### src/rtl/button_pkg.sv
// rtl/button_pkg.sv - shared constants for the push-button conditioning path
//
// Purpose: per-button debounce FSM state encoding and button index names
//          shared by button_debounce and button_conditioner.
// Ports:   none (package).
package button_pkg;

   // Debounce FSM states. Bit 1 set means the debounced level is "pressed".
   localparam logic [1:0] IDLE      = 2'd0;
   localparam logic [1:0] WAIT_HIGH = 2'd1;
   localparam logic [1:0] PRESSED   = 2'd2;
   localparam logic [1:0] WAIT_LOW  = 2'd3;

   // Button positions on i_buttons / o_pulses.
   localparam int BTN_LOAD_A  = 0;
   localparam int BTN_LOAD_B  = 1;
   localparam int BTN_LOAD_OP = 2;

endpackage

### src/rtl/button_debounce.sv
// rtl/button_debounce.sv - one button: 2-FF synchroniser plus debounce FSM
//
// Purpose: samples one raw asynchronous button, filters it through a
//          four-state debounce FSM and flags each qualified press.
// Ports:
//   clock  in   system clock, rising edge
//   reset  in   synchronous, active-high reset
//   button in   raw asynchronous button level, 1 = pressed
//   accept out  high for the one cycle in which a press qualifies
//   level  out  debounced level (1 in PRESSED/WAIT_LOW), straight from the
//               state register
module button_debounce
   import button_pkg::*;
#(
   parameter int DEBOUNCE_CYCLES = 1000000,
   parameter int NB_CNT          = $clog2(DEBOUNCE_CYCLES + 1)
) (
   input  logic clock,
   input  logic reset,
   input  logic button,
   output logic accept,
   output logic level
);

   localparam logic [NB_CNT-1:0] CNT_ONE  = NB_CNT'(1);
   localparam logic [NB_CNT-1:0] CNT_LAST = NB_CNT'(DEBOUNCE_CYCLES - 1);

   logic              sync1;
   logic              sync2;
   logic [1:0]        state;
   logic [1:0]        state_next;
   logic [NB_CNT-1:0] cnt;
   logic [NB_CNT-1:0] cnt_next;

   // The counter includes the sample that started the WAIT_* state, so the
   // transition fires on the DEBOUNCE_CYCLES-th consecutive stable sample and
   // never counts past CNT_LAST.
   always_comb begin
      state_next = state;
      cnt_next   = cnt;
      accept     = 1'b0;
      case (state)
         IDLE: begin
            if (sync2) begin
               state_next = WAIT_HIGH;
               cnt_next   = CNT_ONE;
            end
         end
         WAIT_HIGH: begin
            if (!sync2) begin
               state_next = IDLE;
               cnt_next   = '0;
            end else if (cnt == CNT_LAST) begin
               state_next = PRESSED;
               cnt_next   = '0;
               accept     = 1'b1;
            end else begin
               cnt_next = cnt + CNT_ONE;
            end
         end
         PRESSED: begin
            if (!sync2) begin
               state_next = WAIT_LOW;
               cnt_next   = CNT_ONE;
            end
         end
         WAIT_LOW: begin
            if (sync2) begin
               state_next = PRESSED;
               cnt_next   = '0;
            end else if (cnt == CNT_LAST) begin
               state_next = IDLE;
               cnt_next   = '0;
            end else begin
               cnt_next = cnt + CNT_ONE;
            end
         end
         default: begin
            state_next = IDLE;
            cnt_next   = '0;
         end
      endcase
   end

   always_ff @(posedge clock) begin
      if (reset) begin
         sync1 <= 1'b0;
         sync2 <= 1'b0;
         state <= IDLE;
         cnt   <= '0;
      end else begin
         sync1 <= button;
         sync2 <= sync1;
         state <= state_next;
         cnt   <= cnt_next;
      end
   end

   assign level = state[1];

endmodule

### src/rtl/button_conditioner.sv
// rtl/button_conditioner.sv - debounced, serialised one-hot press pulses
//
// Purpose: synchronises and debounces every push-button, then serialises the
//          qualified presses so the load stage sees at most one single-cycle
//          one-hot pulse per clock, one pulse per press.
// Ports:
//   i_clock   in   system clock, rising edge
//   i_reset   in   synchronous, active-high reset
//   i_buttons in   [NB_BUTTONS] raw asynchronous levels, 1 = pressed
//   o_pulses  out  [NB_BUTTONS] registered press pulses, at most one bit high
//   o_pending out  high while an accepted press waits behind the serialiser
//   o_levels  out  [NB_BUTTONS] debounced levels, only with BUTTON_LEVEL_OUT_EN
// Build option: define BUTTON_LEVEL_OUT_EN to add o_levels.
module button_conditioner
   import button_pkg::*;
#(
   parameter int  NB_BUTTONS      = 3,
   parameter int  DEBOUNCE_CYCLES = 1000000,
   localparam int NB_CNT          = $clog2(DEBOUNCE_CYCLES + 1)
) (
   input  logic                  i_clock,
   input  logic                  i_reset,
   input  logic [NB_BUTTONS-1:0] i_buttons,
   output logic [NB_BUTTONS-1:0] o_pulses,
   output logic                  o_pending
`ifdef BUTTON_LEVEL_OUT_EN
   ,
   output logic [NB_BUTTONS-1:0] o_levels
`endif
);

   logic [NB_BUTTONS-1:0] accept;
   logic [NB_BUTTONS-1:0] level;
   logic [NB_BUTTONS-1:0] pending;
   logic [NB_BUTTONS-1:0] issue;
   logic [NB_BUTTONS-1:0] pending_next;

   for (genvar k = 0; k < NB_BUTTONS; k++) begin : g_btn
      button_debounce #(
         .DEBOUNCE_CYCLES (DEBOUNCE_CYCLES),
         .NB_CNT          (NB_CNT)
      ) u_debounce (
         .clock  (i_clock),
         .reset  (i_reset),
         .button (i_buttons[k]),
         .accept (accept[k]),
         .level  (level[k])
      );
   end

   // Lowest-index pending bit wins (two's-complement isolate-lowest-set).
   assign issue = pending & (~pending + NB_BUTTONS'(1));

   // Clearing the issued bit before OR-ing in accept means a fresh accept on
   // the bit being issued re-arms it, giving a second pulse; an accept on a
   // bit still waiting simply merges.
   assign pending_next = (pending & ~issue) | accept;

   always_ff @(posedge i_clock) begin
      if (i_reset) begin
         pending  <= '0;
         o_pulses <= '0;
      end else begin
         pending  <= pending_next;
         o_pulses <= issue;
      end
   end

   assign o_pending = |pending;

`ifdef BUTTON_LEVEL_OUT_EN
   assign o_levels = level;
`else
   logic unused_level;
   assign unused_level = ^level;
`endif

endmodule

### config.mk
export PLATFORM = asap7
export DESIGN_NAME = button_conditioner
export DESIGN_NICKNAME = d
export VERILOG_FILES = /design/src/rtl/button_pkg.sv /design/src/rtl/button_debounce.sv /design/src/rtl/button_conditioner.sv
export SDC_FILE = /design/constraint.sdc
export NUM_CORES = 1
export LEC_CHECK = 0
export BUFFER_PORTS_ARGS = -buffer_cell BUFx2_ASAP7_75t_R
export CAP_MARGIN = 30
export CORE_UTILIZATION = 55
export CORNER = WC
export DETAILED_ROUTE_END_ITERATION = 12
export PLACE_DENSITY = 0.74
export SLEW_MARGIN = 20
export SYNTH_ARGS = -nofsm -noshare
export SYNTH_HDL_FRONTEND = slang
export SYNTH_HIERARCHICAL = 1
export SYNTH_MINIMUM_KEEP_SIZE = 0
export SYNTH_SLANG_ARGS = --single-unit
### constraint.sdc
# times in ps, capacitances in fF
create_clock -name i_clock -period 1220 [get_ports i_clock]
set_input_delay 122 -clock i_clock [delete_from_list [all_inputs] [get_ports i_clock]]
set_output_delay 122 -clock i_clock [all_outputs]
set_load 3 [all_outputs]
======== Yosys cells after proc, flatten, opt, wreduce, memory -nomap -nowiden ========
Cells that the tools add are included.
Widths: inputs -> output; s select.
operators by class
  reduce and logical (&&, ||, !) cells .... 10
  multiplexer cells ....................... 48
  equal/unequal tests ..................... 24
  bitwise logic cells ..................... 5
  add/subtract/negate cells ............... 4
operators by type and width
  kind                   count
  $mux 20                15
  $pmux 20 s4            3
  $add 20x1->20 const B  3
  $eq 20x20->1 const B   3
  $mux 2                 18
  $pmux 2 s4             3
  $eq 2x2->1 const B     6
  $reduce_and 4->1       3
  $mux 1                 9
  $ne 3x1->1 const B     3
  $ne 3x3->1 const B     3
  $and 3x3->3            2
  $eq 2x1->1 const B     3
  $logic_not 2->1        3
  $ne 2x1->1 const B     3
  $ne 2x2->1 const B     3
  $not 3->3              2
  $reduce_and 2->1       3
  $add 3x1->3 const B    1
  $or 3x3->3             1
  $reduce_or 3->1        1
word-level totals
  logic and storage cells ................. 105
  output and inout port bits .............. 4
  register bits ........................... 78
  input port bits ......................... 5

======== Logic depth before layout (Yosys ltp) ========
Gate-level depths: netlist of run 1.
  depth in word-level cells ............... 6
  mapped depth ............................ 7
  mapped depth without buffers ............ 5

======== Cells and area by module ========
Netlist of run 1, hierarchy kept.
modules (own cells, without submodules)
  module                                      seq. area each (um^2)  area an instance (um^2)  times used  cells an instance
  button_debounce at g_btn[0].u_debounce ...  6.998                  20.470                   2           162
  button_debounce at g_btn[2].u_debounce      6.998                  20.704                   1           164
  button_conditioner                          1.750                  2.960                    1           22

======== Least setup slack after synthesis of run 1 ========
Ideal clock, no wire load.
  path kind ............................... register -> register
  from .................................... reg g_btn[0].u_debounce.cnt[1]
  to ...................................... reg g_btn[0].u_debounce.cnt[18]
  path buffers ............................ 1
  path slack .............................. 749.6 ps
  arrival time ............................ 440.5 ps
  stages on the path, launching flop included .. 7
  setup time .............................. 29.9 ps
  data required time ...................... 1190.1 ps
  path through ............................ DFFHQNx1 BUFx6f OR4x2 OR3x1 OR5x1 OR5x1 NAND3x1
between the ends
  longest elaborated chain between the ends .. 4
ends and longest elaborated chain
  item                                           line                                          RTL
  from (decl)                                    button_debounce.sv:32                         logic [NB_CNT-1:0] cnt;
  from (signal assigned)                         button_debounce.sv:95                         cnt <= cnt_next;
  $add 20x1->20 or $eq 20x20->1 (tied branches)  n/a
  $mux 20 (*)                                    button_debounce.sv:53, button_debounce.sv:71
  $mux 20, on equally long branches              button_debounce.sv:68, button_debounce.sv:50
  $pmux 20 s4 (*)                                button_debounce.sv:42                         case (state)
Every way passes the cells marked *; elsewhere a longest branch is shown, timed or not.
A chain may end at the register's enable or synchronous reset.

======== Final worst setup path of run 1 ========
  from .................................... reg g_btn[2].u_debounce.cnt[0]
  to ...................................... reg g_btn[2].u_debounce.cnt[18]
between the ends
  longest elaborated chain between the ends .. 4
ends and longest elaborated chain
  item                                           line
  from (decl)                                    button_debounce.sv:32
  from (signal assigned)                         button_debounce.sv:95
  $add 20x1->20 or $eq 20x20->1 (tied branches)  n/a
  $mux 20 (*)                                    button_debounce.sv:53, button_debounce.sv:71
  $mux 20, on equally long branches              button_debounce.sv:68, button_debounce.sv:50
  $pmux 20 s4 (*)                                button_debounce.sv:42
Marks and branches as above.

==> results of run 1 <==
## worst max path at each step
| stage | endpoint | slack, ps | depth (start not counted) |
|---|---|---|---|
| 3_5_place_dp | g_btn[1].u_debounce/cnt[18]$_SDFFE_PP0P_ | 693 | 6 |
| 6_report | g_btn[2].u_debounce/cnt[18]$_SDFFE_PP0P_ | 696 | 5 |
| 3_3_place_gp | g_btn[1].u_debounce/cnt[18]$_SDFFE_PP0P_ | 695 | 6 |
| 2_1_floorplan | g_btn[0].u_debounce/cnt[18]$_SDFFE_PP0P_ | 750 | 6 |
| 5_1_grt | g_btn[2].u_debounce/cnt[17]$_SDFFE_PP0P_ | 680 | 5 |
| 4_1_cts | g_btn[2].u_debounce/cnt[18]$_SDFFE_PP0P_ | 696 | 5 |
## worst register-to-register path: stages, from the launching register on
cell and delay, ps:
DFFHQNx1 111, OR4x2 96, OR4x1 114, OR2x2 67, OR5x1 82, NAND3x1 30
## power breakdown
group	leakage, µW	switching [µW]	internal [µW]
logic	0.576	3.32	1.55
registers	0.198	0.556	59.6
clock network	0.0471	21.2	30.3
total	0.821	25.0	91.4
## cell type report
class	count	area (µm²)	share of cell area
clock buffer	14	2.318	0.03441
clock inverter	2	0.1458	0.002164
inverter	62	2.741	0.04068
multi-input combinational	338	36.48	0.5414
sequential	78	22.74	0.3376
tap	78	2.274	0.03376
timing repair buffer	9	0.6707	0.009955
## sequential cells by signal, indices dropped and copies added, names as in the netlist
signal	count
o_pulses	3
g_btn.u_debounce/sync1	3
pending	3
g_btn.u_debounce/state	6
g_btn.u_debounce/cnt	60
g_btn.u_debounce/sync2	3
## stage by stage
stage | utilization | setup slack, ps | cell area, µm²
global route | 0.5924 | 680.3 | 67.37
global placement | 0.5708 | 694.8 | 64.91
floorplan | - | 749.6 | 64.56
finish | 0.5924 | 695.6 | 67.37
detailed placement | 0.5708 | 693.0 | 64.91
CTS | 0.5924 | 695.7 | 67.37
## routing by layer
metal  GRT usage  vias up  wire length, µm  part of all wire
M4       0.02065       17               64             0.061
M1             -     1757                -                 -
M6             0        0                0                 0
M7             0        -                0                 0
M2        0.1889     2360              428              0.41
M5       0.02759        0               21             0.020
M3        0.1592      187              529              0.51
## placed cells by master, fill, tap and decap left out
| cell | n |
|---|---|
| DFFHQNx1 | 78 |
| OR3x1 | 64 |
| INVx1 | 61 |
| NOR2x1 | 31 |
| OAI21x1 | 25 |
| NAND2x1 | 20 |
| AND2x2 | 18 |
| AO21x1 | 18 |
| AND3x1 | 17 |
| AOI21x1 | 16 |
| OA21x2 | 11 |
| OR2x2 | 11 |
| OR4x2 | 11 |
| OR4x1 | 11 |
| XNOR2x2 | 10 |
| OA211x2 | 10 |
| BUFx4 | 9 |
| NAND3x1 | 9 |
| OR5x1 | 9 |
| AND4x1 | 8 |
| BUFx2 | 8 |
| AND5x1 | 6 |
| NOR3x1 | 6 |
| AO31x2 | 5 |
| OA31x2 | 5 |
| OR5x2 | 4 |
| XOR2x2 | 4 |
| INVx3 | 3 |
| OA22x2 | 3 |
| AOI211x1 | 3 |
| BUFx10 | 2 |
| BUFx24 | 2 |
| AND4x2 | 1 |
| BUFx4f | 1 |
| OAI22x1 | 1 |
| AO32x1 | 1 |
| BUFx3 | 1 |
==> key figures, run 1 <==
Critical path
  • R2R depth: 5
  • Critical path type: flop to flop
  • Startpoint types: flop
  • Worst Setup End Kind: flop
  • CP arrival: 594 ps
  • CP startpoint: g_btn[2].u_debounce/cnt[0]$_SDFFE_PP0P_
  • Largest stage delay on the critical path: 113 ps
  • Critical Path RT: 1290 ps
  • Worst R2R Setup Slack: 696 ps
  • CP bufs+invs: 0
  • Max FO, Critical Path: 11
  • Reg2reg end: g_btn[2].u_debounce/cnt[18]$_SDFFE_PP0P_
  • Slowest stage cell, crit path: OR4x1
  • Family with the most delay on the worst path: simple AND/OR/NAND/NOR gates
  • Crit-path cells: OR4x2 -> OR4x1 -> OR2x2 -> OR5x1 -> NAND3x1
  • Reg-to-Reg Start: g_btn[2].u_debounce/cnt[0]$_SDFFE_PP0P_

Detailed routing
  • Routed WL: 1044 µm
  • Routed Antenna Nets: 0
  • 1st-iter DRT viols: 102
  • Router iterations before antenna repair: 3
  • Via density: 7.437
  • Post-route DRC violation count: 0
  • Total via count in the routed design: 4,321
  • DR WL/cell: 1.797 µm

GRT
  • Maximum number of pins on one net before global-route repair: 42
  • First-pass GRT wire length: 1755 µm
  • Total global routing track utilization: 0.08106
  • Total congestion overflow: 0
  • Vias in the first global route: 3,900

CTS
  • Worst-path clk slew: roughly 38 ps
  • Clock buffer depth: 2
  • H-tree depth: 3
  • Clock latency on the worst-skew pair: between 90 and 100 ps
  • Clock root buffer: BUFx4
  • Hold buffer count at CTS: 0
  • CTS tree: done
  • CTS sink count: 78
  • Post-CTS sizing: 0
  • CTS Buf Count: 9
  • Postcts setup bufs: 0

Die
  • Die width: 12.83 µm
  • Die height: 12.83 µm
  • Num rows: 39
  • IO Pins: 9
  • Core Area: ~110 µm²
  • Initial Util: 0.5677
  • Die outline area: 164.7 µm²

Timing
  • Slew headroom: 0.3462
  • Max frequency: 1.907 GHz
  • Fin crit share: 0.4298
  • Setup TNS: 0 ps
  • Slew @ Worst Pin: 209.2 ps
  • Setup-failing EPs final: 0
  • RSZ-0062 raised after global routing: false
  • Clock skew: between 7 and 8 ps
  • Minimum clock period: 524.4 ps
  • Hold Fails Final Rpt: 0
  • Hold_ws: 54.09 ps
  • Max-slew violations: 0

Worst hold path
  • Hold endpoint: g_btn[0].u_debounce/sync1$_SDFF_PP0_
  • Hold Crit Class: input port to flop
  • Hold path startpoint: i_buttons[0]
  • Hold path cells: 2

Logic synthesis
  • Post-synth net total: 514
  • Mapped Cells: 509
  • Ys Warns: 35
  • Synthesized area: 64.56 µm²
  • Synthesized area per cell: 0.1268 µm²

Power
  • P_leak: about 0.82 µW
  • Max VDD drop: around 0.0015 V
  • Total power: ~120 µW
  • PwrDens: 1741 nW/µm²

Status
  • Status: finished, final reports clean

Finish
  • Final #Nets: 503
  • Layout area overhead: 4.359%
  • Number of fill cells: 587
  • Final Non-Filler Cells: 581
  • Ratio of cells with drive above 1 in the final layout: 0.2366
  • N_diodes: 0

Place
  • Port bufs: 8
  • Post-DP HPWL: roughly 750 µm
  • Placed Cells: 565
  • GPL Wtd Cong: between 0.5 and 0.6

Flow run
  • Max-cap violations: 0
Note: power is estimated with default switching activity, not from simulation.
==> run 2, diff against run 1 <==
- ABC_AREA: not set -> 1
- PLACE_DENSITY: 0.74 -> 0.76
- clock period: 1220 -> 470 ps (I/O delays scaled with it)
==> run 2 against run 1 <==
Effect of this change: global-route usage shrank 0.47 points; via count grew 0.49%; clock skew fell by 0.82 ps; sequential power grew to 2.6 times the previous value; critical endpoint is now g_btn[0].u_debounce/cnt[15]$_SDFFE_PP0P_; largest power group unchanged.
==> key figures, run 2 <==
Status
  • Status: finished, final reports clean

Critical path
  • Reg2reg end: g_btn[0].u_debounce/cnt[15]$_SDFFE_PP0P_
  • Reg-to-Reg Start: g_btn[0].u_debounce/cnt[0]$_SDFFE_PP0P_
  • CP arrival: 491 ps (-104 ps)
  • Max FO, Critical Path: 6 (-5)
  • Startpoint types: flop
  • Worst R2R Setup Slack: 52 ps (-644 ps)
  • Worst Setup End Kind: flop
  • Critical Path RT: 542 ps (-748 ps)
  • R2R depth: 7 (+2)
  • Critical path type: flop to flop

Timing
  • Clock skew: 6.264 ps (-0.8207 ps)
  • Minimum clock period: 418.3 ps (-106.1 ps)
  • Hold Fails Final Rpt: 0 (unchanged)
  • Max-slew violations: 0 (unchanged)
  • RSZ-0062 raised after global routing: false
  • Slew headroom: 0.4625 (+0.1163)
  • Fin crit share: 0.8901 (+0.4603)
  • Slew @ Worst Pin: 172.0 ps (-37.22 ps)
  • Setup TNS: 0 ps (unchanged)
  • Setup-failing EPs final: 0 (unchanged)
  • Hold_ws: 7.266 ps (-46.82 ps)
  • Max frequency: 2.390 GHz (+25%)

Logic synthesis
  • Synthesized area per cell: 0.1248 µm² (-1.6%)
  • Synthesized area: 71.01 µm² (+10%)
  • Post-synth net total: 574 (+12%)
  • Ys Warns: 35 (unchanged)
  • Mapped Cells: 569 (+12%)

Power
  • Cell internal pwr: 201.2 µW (+120%)
  • PwrDens: 3472 nW/µm² (+99%)
  • Total power: 262.0 µW (+120%)
  • P_leak: 0.8960 µW (+9.2%)
  • Sw Ratio: 0.2285 (+0.01498)
  • Seq pwr share: 0.596 (+0.081)
  • Max VDD drop: 0.002210 V (+50%)
  • Switching power total: 59.86 µW (+140%)
  • Clk pwr share: 0.350 (-0.089)
  • Comb power frac: 0.054 (+0.008)

Finish
  • Layout area overhead: 6.262%
  • Largest regs: g_btn.u_debounce/cnt: 60 flops, g_btn.u_debounce/state: 6 flops
  • Max reg flops: 60 (unchanged)
  • Final #Nets: 595 (+18%)
  • Final core occ: 0.6039 (+0.01149)
  • Biggest register: g_btn.u_debounce/cnt
  • Ratio of cells with drive above 1 in the final layout: 0.2458 (+0.009211)
  • N_diodes: 0 (unchanged)
  • Most common cell after layout, fill and taps aside: NOR2x1
  • Most frequent cells in the layout: NOR2x1 (82), DFFHQNx1 (78), INVx1 (65)
  • Number of fill cells: 648 (+10%)

CTS
  • Clock buffer depth: 2 (unchanged)
  • Hold buffer count at CTS: 3 (+3)
  • Postcts setup bufs: 0 (unchanged)
  • Worst-path clk slew: 36 ps (-2 ps)
  • H-tree depth: 3 (unchanged)
  • Clock root buffer: BUFx4
  • Clock latency on the worst-skew pair: 92 ps (-2 ps)
  • CTS tree: done
  • CTS Buf Count: 9 (unchanged)
  • CTS sink count: 78 (unchanged)
  • Post-CTS sizing: 0 (unchanged)

Detailed routing
  • Routed Antenna Nets: 0 (unchanged)
  • 1st-iter DRT viols: 28 (-73%)
  • Total via count in the routed design: 4,342 (+0.49%)
  • DR WL/cell: 1.549 µm (-14%)
  • M3 WL post-DR: 539 µm (+1.9%)
  • Router iterations before antenna repair: 3 (unchanged)
  • Via density: 6.423 (-14%)
  • Wl on M2: 439 µm (+2.6%)
  • Routed WL: 1047 µm (+0.29%)
  • M4 WL: 47 µm (-27%)
  • Post-route DRC violation count: 0 (unchanged)

Die
  • Initial Util: 0.5683 (+0.0006408)
  • Die width: 13.36 µm (+4.1%)
  • Num rows: 41 (+5.1%)
  • Die height: 13.36 µm (+4.1%)
  • Die outline area: 178.5 µm² (+8.4%)
  • IO Pins: 9 (unchanged)
  • Core Area: 124.9 µm² (+9.9%)

Flow run
  • Max-cap violations: 0 (unchanged)

Place
  • GPL Wtd Cong: 0.5573 (+2.9%)
  • Port bufs: 8 (unchanged)
  • Post-DP HPWL: 819.5 µm (+8.9%)

Worst hold path
  • Hold path cells: 3 (+1)
  • Hold path startpoint: i_buttons[2]
  • Hold Crit Class: input port to flop
  • Hold endpoint: g_btn[2].u_debounce/sync1$_SDFF_PP0_

GRT
  • Total global routing track utilization: 0.07636 (-0.004708)
  • Vias in the first global route: 4,182 (+7.2%)
  • First-pass GRT wire length: 1803 µm (+2.7%)
  • Total congestion overflow: 0 (unchanged)
  • Maximum number of pins on one net before global-route repair: 16 (-62%)
[run 2: metal layers]
layer  vias up  GRT usage
M5           2    0.02528
M6           0          0
M4          19    0.01566
M2        2358     0.1769
M1        1845          -
M7           -          0
M3         118     0.1543
[run 2: worst max-delay path by stage]
| stage | to | slack, ps | from | cells past startpoint |
|---|---|---|---|---|
| floorplan | g_btn[0].u_debounce/cnt[6]$_SDFFE_PP0P_ | 87 | g_btn[0].u_debounce/cnt[0]$_SDFFE_PP0P_ | 7 |
| global placement | g_btn[0].u_debounce/cnt[15]$_SDFFE_PP0P_ | 63 | g_btn[0].u_debounce/cnt[0]$_SDFFE_PP0P_ | 7 |
| detailed placement | g_btn[0].u_debounce/cnt[15]$_SDFFE_PP0P_ | 54 | g_btn[0].u_debounce/cnt[0]$_SDFFE_PP0P_ | 7 |
| CTS | g_btn[0].u_debounce/cnt[15]$_SDFFE_PP0P_ | 50 | g_btn[0].u_debounce/cnt[0]$_SDFFE_PP0P_ | 7 |
| global route | g_btn[0].u_debounce/cnt[15]$_SDFFE_PP0P_ | 38 | g_btn[0].u_debounce/cnt[0]$_SDFFE_PP0P_ | 7 |
| finish | g_btn[0].u_debounce/cnt[15]$_SDFFE_PP0P_ | 52 | g_btn[0].u_debounce/cnt[0]$_SDFFE_PP0P_ | 7 |
[run 2: worst max-delay path: stages (launching register included)]
cell and delay (ps):
DFFHQNx1 110, NOR2x2 48, NAND3x2 41, NOR2x2 32, AOI21x1 43, BUFx2 62
AO21x1 33, AND2x2 28
[run 2: power by group through the flow]
stage | Clock (µW) | Combinational (µW) | Sequential [µW]
floorplan | 0 | 11.7 | 162
global placement | 0 | 13.8 | 162
detailed placement | 0 | 13.9 | 162
CTS | 93.3 | 14.2 | 156
global route | 97.5 | 14.8 | 156
finish | 91.7 | 14.1 | 156
[run 2: area by class of cell]
cell class	instances	area, µm²	area share
inverter	80	3.747	0.04966
clock buffer	15	1.531	0.02029
timing repair buffer	27	2.172	0.02879
sequential	78	22.74	0.3014
multi-input combinational	394	42.87	0.5681
tap	82	2.391	0.03169
[run 2: stage by stage]
stage / std cells / worst slack [ps] / instance area [µm²]
after global placement: 658 / 63.05 / 73.70
after floorplan: 569 / 86.99 / 71.00
after global routing: 676 / 37.51 / 75.45
after detailed placement: 658 / 54.25 / 73.70
final: 676 / 51.65 / 75.45
after CTS: 676 / 49.84 / 75.45
